This design was run with a modified .lib file in place of the original IHP SG13G2 PDK's. Gate delays, capacitances and power were changed (see the excerpt below), so these are not the results of the original IHP SG13G2. The PDK's .lef, .gds and wire RC files are unchanged.

$ cat config.mk
export PLATFORM = ihp-sg13g2
export DESIGN_NAME = store_unit_flat
export DESIGN_NICKNAME = d
export VERILOG_FILES = /design/src/rtl/store_unit_if.sv /design/src/rtl/store_unit.sv /design/src/flat_wrapper.sv
export SDC_FILE = /design/constraint.sdc
export NUM_CORES = 1
export LEC_CHECK = 0
export ABC_AREA = 1
export BUFFER_PORTS_ARGS = -buffer_cell sg13g2_buf_4
export CORE_MARGIN = 20
export CORE_UTILIZATION = 53
export DETAILED_ROUTE_END_ITERATION = 8
export LIB_FILES = /design/modified/sg13g2_stdcell_typ_1p20V_25C.lib
export MAX_ROUTING_LAYER = Metal4
export PLACE_DENSITY = 0.95
export SYNTH_ARGS = -nofsm -noshare
export SYNTH_HDL_FRONTEND = slang
export SYNTH_SLANG_ARGS = --single-unit
$ cat constraint.sdc
create_clock -name I_clk -period 2 [get_ports I_clk]
set_clock_uncertainty 0.05 [all_clocks]
set_input_delay 0.2 -clock I_clk [delete_from_list [all_inputs] [get_ports I_clk]]
set_output_delay 0.2 -clock I_clk [all_outputs]
set_load 0.005 [all_outputs]
$ cat src/rtl/store_unit_if.sv
// -----------------------------------------------------------------------------
// store_unit_if : request/memory bus bundle for store_unit
//   Request side : I_req, I_storesel, I_addr, I_data -> O_busy, O_done, O_fault
//   Memory side  : O_mem_addr, O_mem_wdata, O_mem_be, O_mem_we, O_mem_re
//                  <- I_mem_rdata, I_mem_ack
//   slave  modport : store_unit view (drives O_*)
//   master modport : requester / memory model view (drives I_*)
// -----------------------------------------------------------------------------
interface store_unit_if #(
   parameter int unsigned ADDR_W = 32
);
   logic                I_req;
   logic [1:0]          I_storesel;
   logic [ADDR_W-1:0]   I_addr;
   logic [31:0]         I_data;
   logic                O_busy;
   logic                O_done;
   logic                O_fault;
   logic [ADDR_W-1:0]   O_mem_addr;
   logic [31:0]         O_mem_wdata;
   logic [3:0]          O_mem_be;
   logic                O_mem_we;
   logic                O_mem_re;
   logic [31:0]         I_mem_rdata;
   logic                I_mem_ack;

   modport slave (
      input  I_req, I_storesel, I_addr, I_data, I_mem_rdata, I_mem_ack,
      output O_busy, O_done, O_fault, O_mem_addr, O_mem_wdata, O_mem_be,
             O_mem_we, O_mem_re
   );

   modport master (
      output I_req, I_storesel, I_addr, I_data, I_mem_rdata, I_mem_ack,
      input  O_busy, O_done, O_fault, O_mem_addr, O_mem_wdata, O_mem_be,
             O_mem_we, O_mem_re
   );
endinterface

$ cat src/rtl/store_unit.sv
// -----------------------------------------------------------------------------
// store_unit : SB/SH/SW store engine with lane alignment and misalign faulting
//   I_clk   : clock, all state on rising edge
//   I_rstn  : asynchronous active-low reset
//   sif     : store_unit_if.slave (request handshake + memory strobe bus)
// Optional feature macro STORE_RMW_EN: read-modify-write for partial stores
// to memories without byte enables (READ state, O_mem_re, merged wdata,
// O_mem_be forced to 1111 on write). Undefined: O_mem_re is tied 0.
// -----------------------------------------------------------------------------
module store_unit #(
   parameter int unsigned ADDR_W = 32
) (
   input  logic          I_clk,
   input  logic          I_rstn,
   store_unit_if.slave   sif
);
   localparam int unsigned DATA_W = 32;
   localparam int unsigned BE_W   = 4;
   localparam int unsigned ST_W   = 3;

   typedef enum logic [ST_W-1:0] {
      S_IDLE  = 3'd0,
      S_WRITE = 3'd1,
      S_DONE  = 3'd2,
      S_FAULT = 3'd3
`ifdef STORE_RMW_EN
      , S_READ = 3'd4
`endif
   } state_t;

   state_t              r_state;
   state_t              w_state_nxt;

   logic                w_accept;
   logic                w_req_fault;
   logic [BE_W-1:0]     w_req_be;
   logic [DATA_W-1:0]   w_req_wdata;
   logic [ADDR_W-1:0]   w_req_maddr;

   logic                w_busy_nxt;
   logic                w_we_nxt;
   logic                w_done_nxt;
   logic                w_fault_nxt;

   logic                r_busy;
   logic                r_we;
   logic                r_done;
   logic                r_fault;
   logic [ADDR_W-1:0]   r_mem_addr;
   logic [DATA_W-1:0]   r_mem_wdata;
   logic [BE_W-1:0]     r_mem_be;

`ifdef STORE_RMW_EN
   logic                w_re_nxt;
   logic                r_re;

   // Enabled lanes from the new data, remaining lanes from the read word
   function automatic logic [DATA_W-1:0] merge_lanes(
      input logic [DATA_W-1:0] new_w,
      input logic [DATA_W-1:0] old_w,
      input logic [BE_W-1:0]   be
   );
      logic [DATA_W-1:0] res;
      res = old_w;
      for (int i = 0; i < int'(BE_W); i++) begin
         if (be[i]) res[8*i +: 8] = new_w[8*i +: 8];
      end
      return res;
   endfunction
`else
   logic                w_unused_rdata;
   assign w_unused_rdata = ^sif.I_mem_rdata;
`endif

   assign w_accept = (r_state == S_IDLE) && sif.I_req;

   // Misaligned halfword/word and the reserved encoding are rejected
   assign w_req_fault = (sif.I_storesel == 2'b11)
                     || ((sif.I_storesel == 2'b01) && sif.I_addr[0])
                     || ((sif.I_storesel == 2'b10) && (sif.I_addr[1:0] != 2'b00));

   assign w_req_maddr = {sif.I_addr[ADDR_W-1:2], 2'b00};

   // Lane enables and replicated write data for the incoming request
   always_comb begin
      w_req_be    = '0;
      w_req_wdata = '0;
      case (sif.I_storesel)
         2'b00: begin
            w_req_be    = BE_W'(4'b0001 << sif.I_addr[1:0]);
            w_req_wdata = {4{sif.I_data[7:0]}};
         end
         2'b01: begin
            w_req_be    = sif.I_addr[1] ? 4'b1100 : 4'b0011;
            w_req_wdata = {2{sif.I_data[15:0]}};
         end
         2'b10: begin
            w_req_be    = 4'b1111;
            w_req_wdata = sif.I_data;
         end
         default: begin
            w_req_be    = '0;
            w_req_wdata = '0;
         end
      endcase
   end

   // State register
   always_ff @(posedge I_clk or negedge I_rstn) begin
      if (!I_rstn) r_state <= S_IDLE;
      else         r_state <= w_state_nxt;
   end

   // Next-state logic
   always_comb begin
      w_state_nxt = r_state;
      case (r_state)
         S_IDLE: begin
            if (sif.I_req) begin
               if (w_req_fault) begin
                  w_state_nxt = S_FAULT;
`ifdef STORE_RMW_EN
               end else if (w_req_be != 4'b1111) begin
                  w_state_nxt = S_READ;
`endif
               end else begin
                  w_state_nxt = S_WRITE;
               end
            end
         end
`ifdef STORE_RMW_EN
         S_READ:  if (sif.I_mem_ack) w_state_nxt = S_WRITE;
`endif
         S_WRITE: if (sif.I_mem_ack) w_state_nxt = S_DONE;
         S_DONE:  w_state_nxt = S_IDLE;
         S_FAULT: w_state_nxt = S_IDLE;
         default: w_state_nxt = S_IDLE;
      endcase
   end

   // Output decode from the next state so strobes are registered
   always_comb begin
      w_busy_nxt  = (w_state_nxt != S_IDLE);
      w_we_nxt    = (w_state_nxt == S_WRITE);
      w_done_nxt  = (w_state_nxt == S_DONE);
      w_fault_nxt = (w_state_nxt == S_FAULT);
`ifdef STORE_RMW_EN
      w_re_nxt    = (w_state_nxt == S_READ);
`endif
   end

   // Output and datapath registers
   always_ff @(posedge I_clk or negedge I_rstn) begin
      if (!I_rstn) begin
         r_busy      <= 1'b0;
         r_we        <= 1'b0;
         r_done      <= 1'b0;
         r_fault     <= 1'b0;
         r_mem_addr  <= '0;
         r_mem_wdata <= '0;
         r_mem_be    <= '0;
`ifdef STORE_RMW_EN
         r_re        <= 1'b0;
`endif
      end else begin
         r_busy  <= w_busy_nxt;
         r_we    <= w_we_nxt;
         r_done  <= w_done_nxt;
         r_fault <= w_fault_nxt;
`ifdef STORE_RMW_EN
         r_re    <= w_re_nxt;
`endif
         if (w_accept && !w_req_fault) begin
            r_mem_addr  <= w_req_maddr;
            r_mem_wdata <= w_req_wdata;
            r_mem_be    <= w_req_be;
         end
`ifdef STORE_RMW_EN
         // Captured read word fills the lanes the store does not touch
         if ((r_state == S_READ) && sif.I_mem_ack) begin
            r_mem_wdata <= merge_lanes(r_mem_wdata, sif.I_mem_rdata, r_mem_be);
            r_mem_be    <= 4'b1111;
         end
`endif
      end
   end

   assign sif.O_busy      = r_busy;
   assign sif.O_done      = r_done;
   assign sif.O_fault     = r_fault;
   assign sif.O_mem_we    = r_we;
   assign sif.O_mem_addr  = r_mem_addr;
   assign sif.O_mem_wdata = r_mem_wdata;
   assign sif.O_mem_be    = r_mem_be;
`ifdef STORE_RMW_EN
   assign sif.O_mem_re    = r_re;
`else
   assign sif.O_mem_re    = 1'b0;
`endif

endmodule

$ cat src/flat_wrapper.sv
// flat-port wrapper written by rule: the top's interface ports become plain ports
module store_unit_flat 
#(
   parameter int unsigned ADDR_W = 32
)
  (I_clk, I_rstn, sif_I_req, sif_I_storesel, sif_I_addr, sif_I_data, sif_I_mem_rdata, sif_I_mem_ack, sif_O_busy, sif_O_done, sif_O_fault, sif_O_mem_addr, sif_O_mem_wdata, sif_O_mem_be, sif_O_mem_we, sif_O_mem_re);
  store_unit_if #(.ADDR_W(ADDR_W)) sif_i ();
  input  logic I_clk;
  input  logic I_rstn;
  input wire logic [$bits(sif_i.I_req)-1:0] sif_I_req;
  input wire logic [$bits(sif_i.I_storesel)-1:0] sif_I_storesel;
  input wire logic [$bits(sif_i.I_addr)-1:0] sif_I_addr;
  input wire logic [$bits(sif_i.I_data)-1:0] sif_I_data;
  input wire logic [$bits(sif_i.I_mem_rdata)-1:0] sif_I_mem_rdata;
  input wire logic [$bits(sif_i.I_mem_ack)-1:0] sif_I_mem_ack;
  output wire logic [$bits(sif_i.O_busy)-1:0] sif_O_busy;
  output wire logic [$bits(sif_i.O_done)-1:0] sif_O_done;
  output wire logic [$bits(sif_i.O_fault)-1:0] sif_O_fault;
  output wire logic [$bits(sif_i.O_mem_addr)-1:0] sif_O_mem_addr;
  output wire logic [$bits(sif_i.O_mem_wdata)-1:0] sif_O_mem_wdata;
  output wire logic [$bits(sif_i.O_mem_be)-1:0] sif_O_mem_be;
  output wire logic [$bits(sif_i.O_mem_we)-1:0] sif_O_mem_we;
  output wire logic [$bits(sif_i.O_mem_re)-1:0] sif_O_mem_re;
  assign sif_i.I_req = sif_I_req;
  assign sif_i.I_storesel = sif_I_storesel;
  assign sif_i.I_addr = sif_I_addr;
  assign sif_i.I_data = sif_I_data;
  assign sif_i.I_mem_rdata = sif_I_mem_rdata;
  assign sif_i.I_mem_ack = sif_I_mem_ack;
  assign sif_O_busy = sif_i.O_busy;
  assign sif_O_done = sif_i.O_done;
  assign sif_O_fault = sif_i.O_fault;
  assign sif_O_mem_addr = sif_i.O_mem_addr;
  assign sif_O_mem_wdata = sif_i.O_mem_wdata;
  assign sif_O_mem_be = sif_i.O_mem_be;
  assign sif_O_mem_we = sif_i.O_mem_we;
  assign sif_O_mem_re = sif_i.O_mem_re;
  store_unit #(.ADDR_W(ADDR_W)) u_core (.I_clk(I_clk), .I_rstn(I_rstn), .sif(sif_i));
endmodule
$ cat ihp-sg13g2_excerpts/config.mk
# Excerpt of ihp-sg13g2/config.mk
# A value set with ?= is a default, which the design's own settings replace.
export DONT_USE_CELLS += \
sg13g2_lgcp_1 \
sg13g2_sighold \
sg13g2_slgcp_1 \
sg13g2_dfrbp_2
export MIN_ROUTING_LAYER    ?= Metal2
export MAX_ROUTING_LAYER    ?= Metal5
$ cat ihp-sg13g2_excerpts/tech.lef
# Excerpt of ihp-sg13g2/lef/sg13g2_tech.lef
LAYER Metal1
  TYPE ROUTING ;
  DIRECTION HORIZONTAL ;
  PITCH 0.42 ;
  WIDTH 0.16 ;
END Metal1
LAYER Metal2
  TYPE ROUTING ;
  DIRECTION VERTICAL ;
  PITCH 0.48 ;
  WIDTH 0.20 ;
END Metal2
LAYER Metal3
  TYPE ROUTING ;
  DIRECTION HORIZONTAL ;
  PITCH 0.42 ;
  WIDTH 0.20 ;
END Metal3
LAYER Metal4
  TYPE ROUTING ;
  DIRECTION VERTICAL ;
  PITCH 0.48 ;
  WIDTH 0.20 ;
END Metal4
LAYER Metal5
  TYPE ROUTING ;
  DIRECTION HORIZONTAL ;
  PITCH 0.42 ;
  WIDTH 0.20 ;
END Metal5
# Excerpt of ihp-sg13g2/lef/sg13g2_stdcell.lef
SITE CoreSite
  CLASS CORE ;
  SIZE 0.48 BY 3.78 ;
END CoreSite
$ cat ihp-sg13g2_excerpts/setRC.tcl
# Excerpt of ihp-sg13g2/setRC.tcl
# Resistance in kohm and capacitance in pF, per um of wire. Final timing uses extracted values instead.
set_layer_rc -layer Metal2 -resistance 2.53519E-03 -capacitance 1.69121E-04
set_layer_rc -layer Metal3 -resistance 1.54329E-03 -capacitance 1.82832E-04
set_layer_rc -layer Metal4 -resistance 6.31424E-04 -capacitance 1.66454E-04
set_layer_rc -layer Metal5 -resistance 6.84051E-04 -capacitance 8.57431E-05
set_wire_rc -signal -resistance 2.07259E-03 -capacitance 1.73072E-04
set_wire_rc -clock -resistance 2.48603E-03 -capacitance 1.44812E-04
$ cat ihp-sg13g2_excerpts/modified/cells.lib
/* modified .lib (not the original values) */
/* An excerpt, not the whole library; the values are the modified ones that the flow read. It holds,
   for a selection of cell families, the type with the most instances after synthesis of the first
   run. Some cells of the worst setup path after layout of the first run are included. Some of that
   path's arcs have their delay table, with only the index points near the path's slews and loads.
   The other tables are samples, cut to their first index points. Other cells, attributes and tables
   are omitted. */
/* /design/modified/sg13g2_stdcell_typ_1p20V_25C.lib (modified) */
library (sg13g2_stdcell_typ_1p20V_25C) {
  delay_model : table_lookup;
  capacitive_load_unit (1,pf);
  leakage_power_unit : "1pW";
  time_unit : "1ns";
  voltage_unit : "1V";
  nom_voltage : 1.2;
  power_lut_template (POWER_7x7ds1) {
    variable_1 : input_transition_time;
    variable_2 : total_output_net_capacitance;
  }
  lu_table_template (TIMING_DELAY_7x7ds1) {
    variable_1 : input_net_transition;
    variable_2 : total_output_net_capacitance;
  }
  power_lut_template (passive_POWER_7x1ds1) {
    variable_1 : input_transition_time;
  }
  cell (sg13g2_and3_1) {
    area : 12.7008;
    cell_leakage_power : 288.924;
    pin (X) {
      direction : "output";
      function : "(A*B*C)";
      timing () {
        related_pin : "A";
        timing_sense : positive_unate;
        timing_type : combinational;
        cell_rise (TIMING_DELAY_7x7ds1) {
          index_1 ("0.0186, 0.0966, 0.174");
          index_2 ("0.001, 0.0234");
          values ( \
            "0.124063, 0.228401", \
            "0.167946, 0.272989", \
            "0.199892, 0.307053" \
          );
        }
      }
    }
    pin (A) {
      direction : "input";
      capacitance : 0.00240893;
      rise_capacitance : 0.00240217;
      fall_capacitance : 0.00241569;
    }
    pin (B) {
      direction : "input";
      capacitance : 0.00238869;
      rise_capacitance : 0.0024287;
      fall_capacitance : 0.00234868;
    }
    pin (C) {
      direction : "input";
      capacitance : 0.00239636;
      rise_capacitance : 0.00244778;
      fall_capacitance : 0.00234493;
    }
  }
  cell (sg13g2_buf_1) {
    area : 7.2576;
    cell_leakage_power : 140.103;
    pin (X) {
      direction : "output";
      function : "A";
    }
    pin (A) {
      direction : "input";
      capacitance : 0.00255763;
      rise_capacitance : 0.00259078;
      fall_capacitance : 0.00252448;
    }
  }
  cell (sg13g2_buf_4) {
    area : 14.5152;
    pin (X) {
      direction : "output";
      function : "A";
      timing () {
        related_pin : "A";
        timing_sense : positive_unate;
        timing_type : combinational;
        cell_fall (TIMING_DELAY_7x7ds1) {
          index_1 ("0.0186, 0.0966, 0.174");
          index_2 ("0.001, 0.0936");
          values ( \
            "0.0874224, 0.177304", \
            "0.139783, 0.231077", \
            "0.174335, 0.268549" \
          );
        }
      }
    }
    pin (A) {
      direction : "input";
      capacitance : 0.00418343;
      rise_capacitance : 0.0043609;
      fall_capacitance : 0.00400597;
    }
  }
  cell (sg13g2_dfrbpq_1) {
    area : 48.9888;
    cell_leakage_power : 821.931;
    pin (Q) {
      direction : "output";
      function : "IQ";
      timing () {
        related_pin : "CLK";
        timing_sense : non_unate;
        timing_type : rising_edge;
        cell_rise (TIMING_DELAY_7x7ds1) {
          index_1 ("0.0186, 0.0966");
          index_2 ("0.001, 0.0234");
          values ( \
            "0.181322, 0.257005", \
            "0.224904, 0.301254" \
          );
        }
      }
    }
    pin (CLK) {
      direction : "input";
      capacitance : 0.0034344;
      rise_capacitance : 0.00368199;
      fall_capacitance : 0.00314555;
      internal_power () {
        rise_power (passive_POWER_7x1ds1) {
          index_1 ("0.0186, 0.0966");
          values ( \
            "0.0106049, 0.0102341" \
          );
        }
      }
    }
    pin (D) {
      direction : "input";
      capacitance : 0.00176033;
      rise_capacitance : 0.00174782;
      fall_capacitance : 0.00177285;
    }
    pin (RESET_B) {
      direction : "input";
      capacitance : 0.00630746;
      rise_capacitance : 0.00631977;
      fall_capacitance : 0.00629719;
    }
    ff (IQ,IQN) {
      clear : "RESET_B'";
      clocked_on : "CLK";
      next_state : "D";
    }
  }
  cell (sg13g2_dlygate4sd3_1) {
    area : 16.3296;
    pin (X) {
      direction : "output";
      function : "A";
      timing () {
        related_pin : "A";
        timing_sense : positive_unate;
        timing_type : combinational;
        cell_rise (TIMING_DELAY_7x7ds1) {
          index_1 ("0.0966, 0.174, 0.3294");
          index_2 ("0.001, 0.0234, 0.039");
          values ( \
            "0.539937, 0.649055, 0.711722", \
            "0.581944, 0.690946, 0.753886", \
            "0.645891, 0.75515, 0.817918" \
          );
        }
        cell_fall (TIMING_DELAY_7x7ds1) {
          index_1 ("0.0186, 0.0966");
          index_2 ("0.001, 0.0234");
          values ( \
            "0.502502, 0.611873", \
            "0.562905, 0.672242" \
          );
        }
      }
    }
    pin (A) {
      direction : "input";
      capacitance : 0.00169698;
      rise_capacitance : 0.00167597;
      fall_capacitance : 0.001718;
    }
  }
  cell (sg13g2_inv_1) {
    area : 5.4432;
    cell_leakage_power : 153.728;
    pin (Y) {
      direction : "output";
      function : "!(A)";
      timing () {
        related_pin : "A";
        timing_sense : negative_unate;
        timing_type : combinational;
        cell_fall (TIMING_DELAY_7x7ds1) {
          index_1 ("0.0186, 0.0966");
          index_2 ("0.001, 0.0234, 0.039");
          values ( \
            "0.0153105, 0.0555541, 0.0820882", \
            "0.0305568, 0.0907445, 0.119721" \
          );
        }
      }
      internal_power () {
        related_pin : "A";
        rise_power (POWER_7x7ds1) {
          index_1 ("0.0186, 0.0966, 0.174");
          index_2 ("0.001, 0.0234");
          values ( \
            "0.00170057, 0.00218683", \
            "0.00170007, 0.00191615", \
            "0.00190557, 0.00185377" \
          );
        }
      }
    }
    pin (A) {
      direction : "input";
      capacitance : 0.00255203;
      rise_capacitance : 0.00259809;
      fall_capacitance : 0.00250598;
    }
  }
  cell (sg13g2_nand2_1) {
    area : 7.2576;
    cell_leakage_power : 129.181;
    pin (Y) {
      direction : "output";
      function : "!(A*B)";
      timing () {
        related_pin : "A";
        timing_sense : negative_unate;
        timing_type : combinational;
        cell_rise (TIMING_DELAY_7x7ds1) {
          index_1 ("0.0186, 0.0966");
          index_2 ("0.001, 0.0234");
          values ( \
            "0.0263529, 0.100758", \
            "0.0506985, 0.150235" \
          );
        }
      }
    }
    pin (A) {
      direction : "input";
      capacitance : 0.0024819;
      rise_capacitance : 0.00251777;
      fall_capacitance : 0.00244603;
    }
    pin (B) {
      direction : "input";
      capacitance : 0.00256118;
      rise_capacitance : 0.00266259;
      fall_capacitance : 0.00245977;
    }
  }
  cell (sg13g2_nor2_1) {
    area : 7.2576;
    cell_leakage_power : 112.776;
    pin (Y) {
      direction : "output";
      function : "!(A+B)";
      timing () {
        related_pin : "A";
        timing_sense : negative_unate;
        timing_type : combinational;
        cell_rise (TIMING_DELAY_7x7ds1) {
          index_1 ("0.0186, 0.0966");
          index_2 ("0.001, 0.0234");
          values ( \
            "0.0331388, 0.136604", \
            "0.0518324, 0.161192" \
          );
        }
      }
      internal_power () {
        related_pin : "B";
        rise_power (POWER_7x7ds1) {
          index_1 ("0.0186, 0.0966, 0.174");
          index_2 ("0.001, 0.0234, 0.039");
          values ( \
            "0.00173909, 0.00206437, 0.00206633", \
            "0.00167415, 0.00186717, 0.00189482", \
            "0.00179412, 0.00184995, 0.00186477" \
          );
        }
      }
    }
    pin (A) {
      direction : "input";
      capacitance : 0.00322312;
      rise_capacitance : 0.00319291;
      fall_capacitance : 0.00325333;
    }
    pin (B) {
      direction : "input";
      capacitance : 0.0030942;
      rise_capacitance : 0.00317234;
      fall_capacitance : 0.00301606;
    }
  }
  cell (sg13g2_nor3_1) {
    area : 9.072;
    pin (Y) {
      direction : "output";
      function : "!(A+B+C)";
      timing () {
        related_pin : "A";
        timing_sense : negative_unate;
        timing_type : combinational;
        cell_fall (TIMING_DELAY_7x7ds1) {
          index_1 ("0.0186, 0.0966, 0.174");
          index_2 ("0.001, 0.0234, 0.039");
          values ( \
            "0.0219643, 0.0621728, 0.0886917", \
            "0.0466145, 0.0992817, 0.12757", \
            "0.0612105, 0.12781, 0.160649" \
          );
        }
      }
      timing () {
        related_pin : "C";
        timing_sense : negative_unate;
        timing_type : combinational;
        cell_rise (TIMING_DELAY_7x7ds1) {
          index_1 ("0.0186, 0.0966");
          index_2 ("0.001, 0.0234");
          values ( \
            "0.0434263, 0.202163", \
            "0.0631431, 0.225403" \
          );
        }
      }
    }
    pin (A) {
      direction : "input";
      capacitance : 0.00319164;
      rise_capacitance : 0.00314834;
      fall_capacitance : 0.00323493;
    }
    pin (B) {
      direction : "input";
      capacitance : 0.0032036;
      rise_capacitance : 0.00319341;
      fall_capacitance : 0.00321379;
    }
    pin (C) {
      direction : "input";
      capacitance : 0.00307269;
      rise_capacitance : 0.00315475;
      fall_capacitance : 0.00299062;
    }
  }
  cell (sg13g2_o21ai_1) {
    area : 9.072;
    cell_leakage_power : 172.23;
    pin (Y) {
      direction : "output";
      function : "!((A1+A2)*B1)";
      timing () {
        related_pin : "A1";
        timing_sense : negative_unate;
        timing_type : combinational;
        cell_rise (TIMING_DELAY_7x7ds1) {
          index_1 ("0.0186, 0.0966, 0.174");
          index_2 ("0.001, 0.0234");
          values ( \
            "0.0909044, 0.304133", \
            "0.129674, 0.348204", \
            "0.154882, 0.38592" \
          );
        }
      }
    }
    pin (A1) {
      direction : "input";
      capacitance : 0.00414701;
      rise_capacitance : 0.00426094;
      fall_capacitance : 0.00403307;
    }
    pin (A2) {
      direction : "input";
      capacitance : 0.00410894;
      rise_capacitance : 0.00433887;
      fall_capacitance : 0.003879;
    }
    pin (B1) {
      direction : "input";
      capacitance : 0.00394784;
      rise_capacitance : 0.00405853;
      fall_capacitance : 0.00383716;
    }
  }
  cell (sg13g2_tielo) {
    area : 7.2576;
    cell_leakage_power : 72.31;
    pin (L_LO) {
      direction : "output";
      function : "0";
    }
  }
}
# results with the modified .lib
-- The excerpt's cells in the synthesized netlist of the first run
- instances and area (library cell ; number ; area of all instances (sq um)):
    nor2_1 ; 207 ; 1502.3
    dfrbpq_1 ; 72 ; 3527.2
    nor3_1 ; 59 ; 535.2
    inv_1 ; 44 ; 239.5
    nand2_1 ; 17 ; 123.4
    buf_1 ; 10 ; 72.6
    and3_1 ; 1 ; 12.7
    o21ai_1 ; 1 ; 9.1
    tielo ; 1 ; 7.3
    types not in the excerpt (7) ; 48 ; 580.6
    all cells ; 460 ; 6609.9

-- Slew, load and delay along the final worst setup path of the first run
Loads are pin plus wire capacitance. Wire resistance can move a delay away from a plain table lookup.
- path kind: input to register
- arrival at the input port: 0.2000 ns
- arcs (library cell ; timing arc ; edges ; wire delay to the input (ns) ; input transition (ns) ; fanout ; load capacitance (pF) ; arc delay (ns) ; output arrival (ns)):
    dlygate4sd3_1 ; A -> X ; fall -> fall ; 0.0000 ; 0.0001 ; 1 ; 0.0075 ; 0.5199 ; 0.7200
    buf_4 ; A -> X ; fall -> fall ; 0.0001 ; 0.0692 ; 3 ; 0.0140 ; 0.1341 ; 0.8542
    nor3_1 ; C -> Y ; fall -> rise ; 0.0002 ; 0.0377 ; 2 ; 0.0122 ; 0.1278 ; 0.9821
    dlygate4sd3_1 ; A -> X ; rise -> rise ; 0.0002 ; 0.1453 ; 1 ; 0.0042 ; 0.5819 ; 1.5642
    nor3_1 ; A -> Y ; rise -> fall ; 0.0000 ; 0.0542 ; 2 ; 0.0113 ; 0.0542 ; 1.6184
    dlygate4sd3_1 ; A -> X ; fall -> fall ; 0.0002 ; 0.0574 ; 2 ; 0.0075 ; 0.5641 ; 2.1827
    nor2_1 ; A -> Y ; fall -> rise ; 0.0000 ; 0.0690 ; 1 ; 0.0036 ; 0.0575 ; 2.2402
    inv_1 ; A -> Y ; rise -> fall ; 0.0000 ; 0.0454 ; 1 ; 0.0030 ; 0.0247 ; 2.2649
- arrival: 2.2649 ns
- required time: 2.3463 ns
- path slack: 0.0814 ns

# results with the modified .lib
==> results_dict.tcl, run 1 <==
set metrics [dict create \
    synthToLayoutAreaGrowth_pct 56.6 \
    num_antenna_cells 0 \
    stdcell_count 722 \
    whs_ns 0.0385 \
    top_level_ports 175 \
    core_area_um2 11800 \
    die_area_um2 23000 \
    wl_metal4_um 1480 \
    drt-metal2-wl_um 10600 \
    ant_nets 0 \
    drive_above_1_share 0.238 \
    n_tap_cell 0 \
    switchingPower_uw 1580 \
    drc_errors 0 \
    hp-class "input port to flop" \
    cts_buffers 17 \
    period_share 0.959 \
    clkLatencyLatePin_ns 0.52 \
    post-route-min-period_ns 1.92 \
    swShare 0.249 \
    die_y_um 152 \
    peakVddDrop_mv 8.13 \
    nFillCells 347 \
    initial_core_util 0.561 \
    vias 4178 \
    grt_setup_unrepaired "false" \
    ys_warn_count 1 \
    wl_um 20700 \
    grt_pass1_vias 4196 \
    wl_per_cell_um 28.6 \
    avgSynthCellArea_um2 14.4 \
    fin_nets 818 \
    fmax_ghz 0.521 \
    cts.repair.resized 0 \
    die_width_um 152 \
    pre_cts_ws_ns 0.314 \
    ys_seq_elements 72 \
    fin_setup_tns_ns 0 \
    finalMaxSlewViolations 0 \
    hold_viol 0 \
    critPathMaxFanout 3 \
    tritoncts "done" \
    gp_congestion 0.757 \
    dr.first_iter.drc_count 303 \
    setup_ws_ns 0.0814 \
    drv_fanout 1 \
    sequentialPowerShare 0.475 \
    dp.cells 619 \
    arrival_ns 2.26 \
    synth_largest_area_cell "dfrbpq_1" \
    cts_root_buf "buf_4" \
    dr.pass1.iters 4 \
    cp-start-kind "input port" \
    clk_path_buf_depth 2 \
    portBuffers 139 \
    cap_violations 0 \
    endpoint_kind "flop" \
    antenna_found_initial 0 \
    layout_common_cells "207 x nor2_1, 140 x buf_4, 78 x dlygate4sd3_1" \
    synth.distinct_cells 16 \
    wl_metal3_um 8550 \
    row_count 28 \
    synth_cells 460 \
    cts.reportedPaths.clkPinSlew_ns 0.05 \
    combPwrFrac 0.318 \
    synth_top_area_frac 0.534 \
    intPower_uw 4780 \
    pwr-share-clk 0.207 \
    critPathKind "input port to flop" \
    setup_viol 0 \
    viasPerCell 5.79 \
    groute.usage.overall 0.172 \
    worstPathRequired_ns 2.35 \
    mostFrequentLayoutCell "nor2_1" \
    hpwlAfterDp_um 13000 \
    htreeDepth 4 \
    syn_area_um2 6610 \
    clock-sinks 72 \
    globalRouteOverflowTotal 0 \
    slew-limit-headroom 0.859 \
    ys_seq_area_frac 0.534 \
    power_density_nw_per_um2 615 \
    violations "fanout limit" \
    synthTopCellsByArea "dfrbpq_1 53%, nor2_1 23%, nor3_1 8.1%, nor2b_1 4.0%, inv_1 3.6%" \
    power_leakage_uw 0.283 \
    tightest_slew_ns 0.352 \
    status "complete, but fails checks" \
    power_uw 6370 \
    grt_max_degree 17 \
    grt_first_pass_wirelength_um 31900 \
]
through the flow:
step	utilization	area, µm²
global route	0.878	10400
finish	0.878	10400
floorplan	-	6620
detailed placement	0.731	8610
CTS	0.878	10400
global placement	0.731	8610
kinds of logic after synthesis:
logic type / share of synthesized area
and+or+nand+nor: 0.372
DFF: 0.534
AOI/OAI and AO/OA: 0.00137
other: 0.00110
buffers and inverters: 0.0917
cells in the mapped netlist:
library cell / number
inv_1: 44
o21ai_1: 1
buf_16: 1
buf_2: 8
dfrbpq_1: 72
buf_8: 7
and3_1: 1
nor2_2: 1
nor2_1: 207
nor3_1: 59
nor2b_2: 1
inv_4: 1
buf_1: 10
nor2b_1: 29
tielo: 1
nand2_1: 17
state kept, by name, indices dropped and copies added (netlist names):
signal                  cells
u_core.sif.O_busy           1
u_core.sif.O_mem_be         4
u_core.sif.O_mem_wdata     32
u_core.sif.O_mem_addr      30
u_core.sif.O_mem_we         1
u_core.sif.O_fault          1
u_core.r_state              2
u_core.sif.O_done           1
cell type report:
| cell class | count | area (µm²) | area share |
|---|---|---|---|
| flip-flops and latches | 72 | 3530 | 0.341 |
| multi-input cells | 316 | 2470 | 0.239 |
| inverters | 45 | 250 | 0.0242 |
| repair buffers | 261 | 3620 | 0.350 |
| tie cells | 3 | 21.8 | 0.00210 |
| clock buffers | 25 | 464 | 0.0449 |
power by group through the flow:
stage	clock network, µW	registers, µW	logic [µW]
2_1_floorplan	0	2950	585
3_3_place_gp	0	2990	1730
3_5_place_dp	0	3020	1780
4_1_cts	1310	2990	1950
5_1_grt	1380	3070	2180
6_report	1320	3030	2020
repair_timing:
item / 4_1_cts / 5_1_grt
endpoints found under the hold margin: 72 / 0
hold buffers: 78 / 0
setup buffers: 0 / 0
layer usage:
| layer | vias up | global-route usage | part of all wire |
|---|---|---|---|
| Metal1 | 1967 | - | - |
| Metal2 | 2001 | 0.321 | 0.51 |
| Metal3 | 210 | 0.175 | 0.41 |
| Metal4 | 0 | 0.0184 | 0.072 |
| Metal5 | - | - | 0 |
critical path, cell delays in order:
cell and delay [ns]:
dlygate4sd3_1 0.52, buf_4 0.13, nor3_1 0.13, dlygate4sd3_1 0.58, nor3_1 0.05, dlygate4sd3_1 0.56, nor2_1 0.06, inv_1 0.02
worst paths after layout:
| check | from | to | slack (ns) | cells after the start |
|---|---|---|---|---|
| setup / recovery | sif_I_addr[1] | u_core.r_state[1] | 0.08 | 8 |
| hold / removal | sif_I_storesel[1] | u_core.sif.O_mem_wdata[9] | 0.04 | 7 |
| setup reg to reg | u_core.r_state[0] | u_core.r_state[1] | 0.45 | 6 |
| hold reg to reg | u_core.sif.O_mem_addr[29] | u_core.sif.O_mem_addr[29] | 0.28 | 2 |
| max in group asynchronous | I_rstn | u_core.sif.O_mem_wdata[7] | 1.24 | 3 |
| min in group asynchronous | I_rstn | u_core.sif.O_mem_be[2] | 0.11 | 2 |
(Power assumes the default switching activity.)
==> run 2, diff against run 1 <==
--- a/config.mk
+++ b/config.mk
@@ -5,10 +5,10 @@
 export SDC_FILE = /design/constraint.sdc
 export NUM_CORES = 1
 export LEC_CHECK = 0
-export ABC_AREA = 1
 export BUFFER_PORTS_ARGS = -buffer_cell sg13g2_buf_4
 export CORE_MARGIN = 20
-export CORE_UTILIZATION = 53
+export CORE_UTILIZATION = 51
+export CTS_CLUSTER_SIZE = 8
 export DETAILED_ROUTE_END_ITERATION = 8
 export LIB_FILES = /design/modified/sg13g2_stdcell_typ_1p20V_25C.lib
 export MAX_ROUTING_LAYER = Metal4
# results with the modified .lib
==> run 2 against run 1 <==
Effect of this change: highest routed layer unchanged; critical path depth unchanged; register-to-register slack got worse by 0.13 ns; critical path type unchanged; power decreased by 0.52%; design area decreased by 9.0%; utilization decreased by 1.2 points; setup slack improved by 0.093 ns; maximum frequency increased by 5.1%; sequential power about the same; worst hold slack improved by 0.017 ns; sequential share of layout area increased by 3.4 points; via count decreased by 21%; the flow still finishes with violations (fanout limit); count of clock-buffer cells in the layout unchanged.
==> results_dict.tcl, run 2 <==
set metrics [dict create \
    drc_errors 0 \
    synth_most_common_cell "dfrbpq_1" \
    ys_warn_count 1 \
    cts.reportedPaths.clkPinSlew_ns 0.05 \
    power_density_nw_per_um2 672 \
    sequentialPowerShare 0.482 \
    wl_um 19100 \
    groute.usage.overall 0.168 \
    top_level_ports 175 \
    tritoncts "done" \
    initial_core_util 0.535 \
    synth_largest_area_cell "dfrbpq_1" \
    synth_cells 283 \
    ys_seq_elements 72 \
    layout_common_cells "141 x buf_4, 72 x dfrbpq_1, 62 x dlygate4sd3_1" \
    avgSynthCellArea_um2 20.6 \
    cp-start-kind "input port" \
    setup_viol 0 \
    crit_top_cell "buf_1" \
    pwr-share-clk 0.210 \
    cp_cell_sequence "dlygate4sd3_1 > buf_4 > buf_1 > buf_1 > nor2b_1 > nand2_1 > o21ai_1 > mux2_1" \
    gp_congestion 0.721 \
    dr.pass1.iters 7 \
    stdcell_count 529 \
    mostFrequentLayoutCell "buf_4" \
    critPathKind "input port to flop" \
    cap_violations 0 \
    hpwlAfterDp_um 12300 \
    tightest_slew_ns 0.381 \
    endpoint_kind "flop" \
    wl_per_cell_um 36.2 \
    clkLatencyLatePin_ns 0.51 \
    swShare 0.225 \
    peakVddDrop_mv 10.3 \
    slew-limit-headroom 0.848 \
    row_count 27 \
    portBuffers 139 \
    vias 3290 \
    grt_max_degree 17 \
    dp.cells 442 \
    cts_root_buf "buf_4" \
    drv_fanout 1 \
    syn_area_um2 5820 \
    critical_path.slowest_cell "dlygate4sd3_1" \
    synth.distinct_cells 24 \
    core_area_um2 10900 \
    power_uw 6330 \
    arrival_ns 2.15 \
    cts_buffers 17 \
    htreeDepth 4 \
    antenna_found_initial 0 \
    hp-class "input port to flop" \
    grt_first_pass_wirelength_um 27900 \
    viasPerCell 6.22 \
    period_share 0.913 \
    globalRouteOverflowTotal 0 \
    die_width_um 147 \
    hold_viol 0 \
    intPower_uw 4900 \
    die_y_um 147 \
    power_leakage_uw 0.283 \
    switchingPower_uw 1430 \
    synthFlopType "dfrbpq_1" \
    finalMaxSlewViolations 0 \
    fin_setup_tns_ns 0 \
    fmax_ghz 0.548 \
    fin_nets 625 \
    drive_above_1_share 0.327 \
    grt_pass1_vias 3346 \
    clk_path_buf_depth 2 \
    dr.first_iter.drc_count 293 \
    worstPathRequired_ns 2.32 \
    slowest_delay_ns 0.51 \
    clock-sinks 72 \
    ys_seq_area_frac 0.606 \
    synth_top_area_frac 0.606 \
    synthTopCellsByArea "dfrbpq_1 61%, mux2_1 14%, o21ai_1 6.5%, nand2_1 4.5%, a21oi_1 3.9%" \
    combPwrFrac 0.308 \
    violations "fanout limit" \
    n_tap_cell 0 \
    post-route-min-period_ns 1.83 \
    grt_setup_unrepaired "false" \
    ant_nets 0 \
    critPathMaxFanout 8 \
    synthToLayoutAreaGrowth_pct 61.8 \
    ys_top_cells_by_count "72 x dfrbpq_1, 46 x mux2_1, 42 x o21ai_1" \
    num_antenna_cells 0 \
    die_area_um2 21600 \
    largest_reg_flops 32 \
    status "complete, but fails checks" \
]
==> run 2: cell families after synthesis <==
group	after synthesis	share of synthesized area
AOI/OAI and AO/OA	68	0.106
xor gates and xnor gates	1	0.00249
buffers and inverters	26	0.0418
DFF	72	0.606
muxes	46	0.143
other	1	0.00125
and+or+nand+nor	69	0.0991
==> run 2: final timing paths <==
| kind | slack (ns) | start | depth (start not counted) | endpoint |
|---|---|---|---|---|
| worst min-delay path | 0.06 | sif_I_data[28] | 4 | u_core.sif.O_mem_wdata[28] |
| min in group asynchronous | 0.45 | I_rstn | 2 | u_core.sif.O_mem_wdata[8] |
| worst max-delay path | 0.17 | sif_I_storesel[1] | 8 | u_core.sif.O_mem_wdata[26] |
| worst max register to register | 0.32 | u_core.r_state[0] | 5 | u_core.sif.O_mem_be[1] |
| worst min register to register | 0.31 | u_core.sif.O_mem_addr[12] | 1 | u_core.sif.O_mem_addr[12] |
| max in group asynchronous | 0.68 | I_rstn | 4 | u_core.sif.O_mem_wdata[0] |
==> run 2: metal layers <==
layer   global-route usage  vias up  routed length [µm]
Metal5                   -        -                   0
Metal3               0.158      210                7300
Metal2               0.334     1555               10400
Metal1                   -     1525                   -
Metal4              0.0144        0                1460
==> run 2: layout make-up <==
cell class / instances / area (µm²)
fillers: 295 / 1460
clock buffers: 25 / 464
repair buffers: 239 / 3330
tie cells: 3 / 21.8
inverters: 6 / 32.7
multi-input cells: 184 / 2040
flip-flops and latches: 72 / 3530
==> run 2: stage by stage <==
stage / cell area, µm² / util / hold WS, ns / setup WS, ns
4_1_cts: 9420 / 0.866 / 0.0499 / 0.313
3_5_place_dp: 7940 / 0.730 / 0.286 / 0.325
2_1_floorplan: 5840 / - / 0.263 / 0.645
5_1_grt: 9420 / 0.866 / 0.0457 / 0.128
3_3_place_gp: 7940 / 0.730 / 0.285 / 0.344
6_report: 9420 / 0.866 / 0.0554 / 0.174
==> run 2: power by group through the flow <==
| stage | clock [µW] | sequential (µW) | combinational [µW] |
|---|---|---|---|
| after floorplan | 0 | 2950 | 585 |
| after global placement | 0 | 3000 | 1720 |
| after detailed placement | 0 | 3030 | 1770 |
| after CTS | 1320 | 3010 | 1900 |
| after global routing | 1400 | 3090 | 2060 |
| final | 1330 | 3050 | 1950 |
==> run 2: critical path, delay by kind of cell <==
kind,cells,cell delay [ns]
buffers and inverters,4,1.19
and+or+nand+nor,2,0.48
muxes,1,0.14
AOI/OAI and AO/OA,1,0.13
==> run 2: repair_timing <==
item | 4_1_cts | 5_1_grt
hold buffers | 62 | 0
endpoints found under the hold margin | 68 | 0
gates resized for setup | 0 | 0
setup buffers | 0 | 0
==> run 3, diff against run 2 <==
--- a/config.mk
+++ b/config.mk
@@ -6,13 +6,13 @@
 export NUM_CORES = 1
 export LEC_CHECK = 0
 export BUFFER_PORTS_ARGS = -buffer_cell sg13g2_buf_4
-export CORE_MARGIN = 20
-export CORE_UTILIZATION = 51
+export CORE_MARGIN = 25
+export CORE_UTILIZATION = 45
 export CTS_CLUSTER_SIZE = 8
 export DETAILED_ROUTE_END_ITERATION = 8
 export LIB_FILES = /design/modified/sg13g2_stdcell_typ_1p20V_25C.lib
 export MAX_ROUTING_LAYER = Metal4
-export PLACE_DENSITY = 0.95
+export PLACE_DENSITY = 0.9
 export SYNTH_ARGS = -nofsm -noshare
 export SYNTH_HDL_FRONTEND = slang
 export SYNTH_SLANG_ARGS = --single-unit
# results with the modified .lib
==> run 3 against run 2 <==
Effect of this change: critical path depth decreased by 1; the flow still finishes with violations (fanout limit); die area increased by 24%; first-iteration DRC count decreased by 0.34%.
==> results_dict.tcl, run 3 (same netlist as run 2, synthesis figures left out) <==
set metrics [dict create \
    grt_max_degree 17 \
    die_area_um2 26800 \
    hpwlAfterDp_um 12500 \
    wl_per_cell_um 33.0 \
    globalRouteOverflowTotal 0 \
    largest_reg_flops 32 \
    power_leakage_uw 0.397 \
    nFillCells 456 \
    critical_path.slowest_cell "dlygate4sd3_1" \
    critPathKind "input port to flop" \
    dr.first_iter.drc_count 292 \
    die_y_um 164 \
    gp_congestion 0.712 \
    crit_top_cell "dlygate4sd3_1" \
    clock-sinks 72 \
    slowest_delay_ns 0.55 \
    post-route-min-period_ns 1.82 \
    grt_pass1_vias 3178 \
    cts.repair.resized 0 \
    ff2ff_path_depth 6 \
    antenna_found_initial 0 \
    wl_metal3_um 6690 \
    synthToLayoutAreaGrowth_pct 61.8 \
    ant_nets 0 \
    dp.cells 443 \
    n_tap_cell 0 \
    top_level_ports 175 \
    cts.reportedPaths.clkPinSlew_ns 0.06 \
    wl_um 17500 \
    fmax_ghz 0.550 \
    cts_root_buf "buf_4" \
    arrival_ns 2.14 \
    htreeDepth 4 \
    grt_setup_unrepaired "false" \
    stdcell_count 529 \
    groute.usage.overall 0.126 \
    period_share 0.909 \
    drive_above_1_share 0.323 \
    dr.pass1.iters 4 \
    grt_first_pass_wirelength_um 25700 \
    cts_buffers 17 \
    cp_cell_sequence "dlygate4sd3_1 > buf_4 > nor2_1 > dlygate4sd3_1 > nand2_1 > dlygate4sd3_1 > nand3_1" \
    critPathMaxFanout 4 \
    rrSetupSlack_ns 0.37 \
    finalMaxSlewViolations 0 \
    viasPerCell 5.92 \
    drt-metal2-wl_um 10000 \
    cp-start-kind "input port" \
    portBuffers 139 \
    power_uw 6240 \
    setup_viol 0 \
    peakVddDrop_mv 12.9 \
    slew-limit-headroom 0.845 \
    clkLatencyLatePin_ns 0.51 \
    power_density_nw_per_um2 662 \
    drc_errors 0 \
    drv_fanout 1 \
    layout_common_cells "141 x buf_4, 72 x dfrbpq_1, 61 x dlygate4sd3_1" \
    whs_path_depth 4 \
    fin_setup_tns_ns 0 \
    num_antenna_cells 0 \
    hold_viol 0 \
    endpoint_kind "flop" \
    hold_start "sif_I_data[11]" \
    initial_core_util 0.469 \
    postCtsSetupBuffers 0 \
    tightest_slew_ns 0.389 \
    die_width_um 164 \
    status "complete, but fails checks" \
    cap_violations 0 \
    violations "fanout limit" \
    hp-class "input port to flop" \
    tritoncts "done" \
    worstPathRequired_ns 2.32 \
    fin_nets 625 \
    clk_path_buf_depth 2 \
    row_count 29 \
    vias 3132 \
    wl_metal4_um 749 \
    r2r-end "u_core.sif.O_mem_wdata[17]" \
    mostFrequentLayoutCell "buf_4" \
    min_to "u_core.sif.O_mem_wdata[11]" \
    core_area_um2 12400 \
    rr_startpoint "u_core.r_state[0]" \
]
## run 3: changes by cell type in the layout (fill, tap and decap cells not counted), sizes merged
| cell | delta |
|---|---|
| buf | +1 |
| dlygate4sd3 | -1 |
## run 3: how the worst max path moves through the flow
| stage | start | end | slack, ns | depth (start not counted) |
|---|---|---|---|---|
| CTS | sif_I_storesel[0] | u_core.sif.O_mem_be[2] | 0.21 | 7 |
| finish | sif_I_storesel[0] | u_core.sif.O_mem_be[2] | 0.18 | 7 |
| global placement | sif_I_storesel[1] | u_core.sif.O_mem_wdata[17] | 0.26 | 7 |
| global route | sif_I_addr[1] | u_core.sif.O_mem_wdata[17] | 0.10 | 8 |
| detailed placement | sif_I_storesel[1] | u_core.sif.O_mem_wdata[17] | 0.23 | 7 |
| floorplan | sif_I_addr[0] | u_core.sif.O_mem_addr[14] | 0.65 | 7 |
## run 3: metrics by stage
step           hold slack [ns]   util  setup slack, ns  instance area (µm²)
2_1_floorplan            0.263      -            0.645                 5840
3_3_place_gp             0.285  0.641            0.264                 7960
3_5_place_dp             0.285  0.641            0.225                 7960
4_1_cts               0.000814  0.759            0.215                 9420
5_1_grt                0.00300  0.759            0.100                 9420
6_report               0.00811  0.759            0.182                 9420
## run 3: routing by layer
metal | vias to the layer above | share of wire | track usage
Metal5 | - | 0 | -
Metal4 | 0 | 0.043 | 0.00547
Metal3 | 131 | 0.38 | 0.122
Metal2 | 1477 | 0.57 | 0.251
Metal1 | 1524 | - | -
## run 3: power by group
group          total (µW)  internal (µW)  switching, µW
Sequential           3020           2740            278
Combinational        1910           1310            600
Clock                1320            858            457
## run 3: timing repair
action / 4_1_cts / 5_1_grt
hold buffers: 61 / 0
endpoints found under the setup margin: 0 / 0
hold endpoints to repair: 70 / 0
## run 3: cell type report
cell class                 instances  area (µm²)  share of cell area
sequential                        72        3530               0.374
timing repair buffer             239        3330               0.353
multi-input combinational        184        2040               0.217
clock buffer                      25         464              0.0493
inverter                           6        32.7             0.00347
tie                                3        21.8             0.00231
## run 3: critical path, delay by kind of cell
kind          cells  cell delay [ns]
simple gates      3             0.20
buf+inv           4             1.73
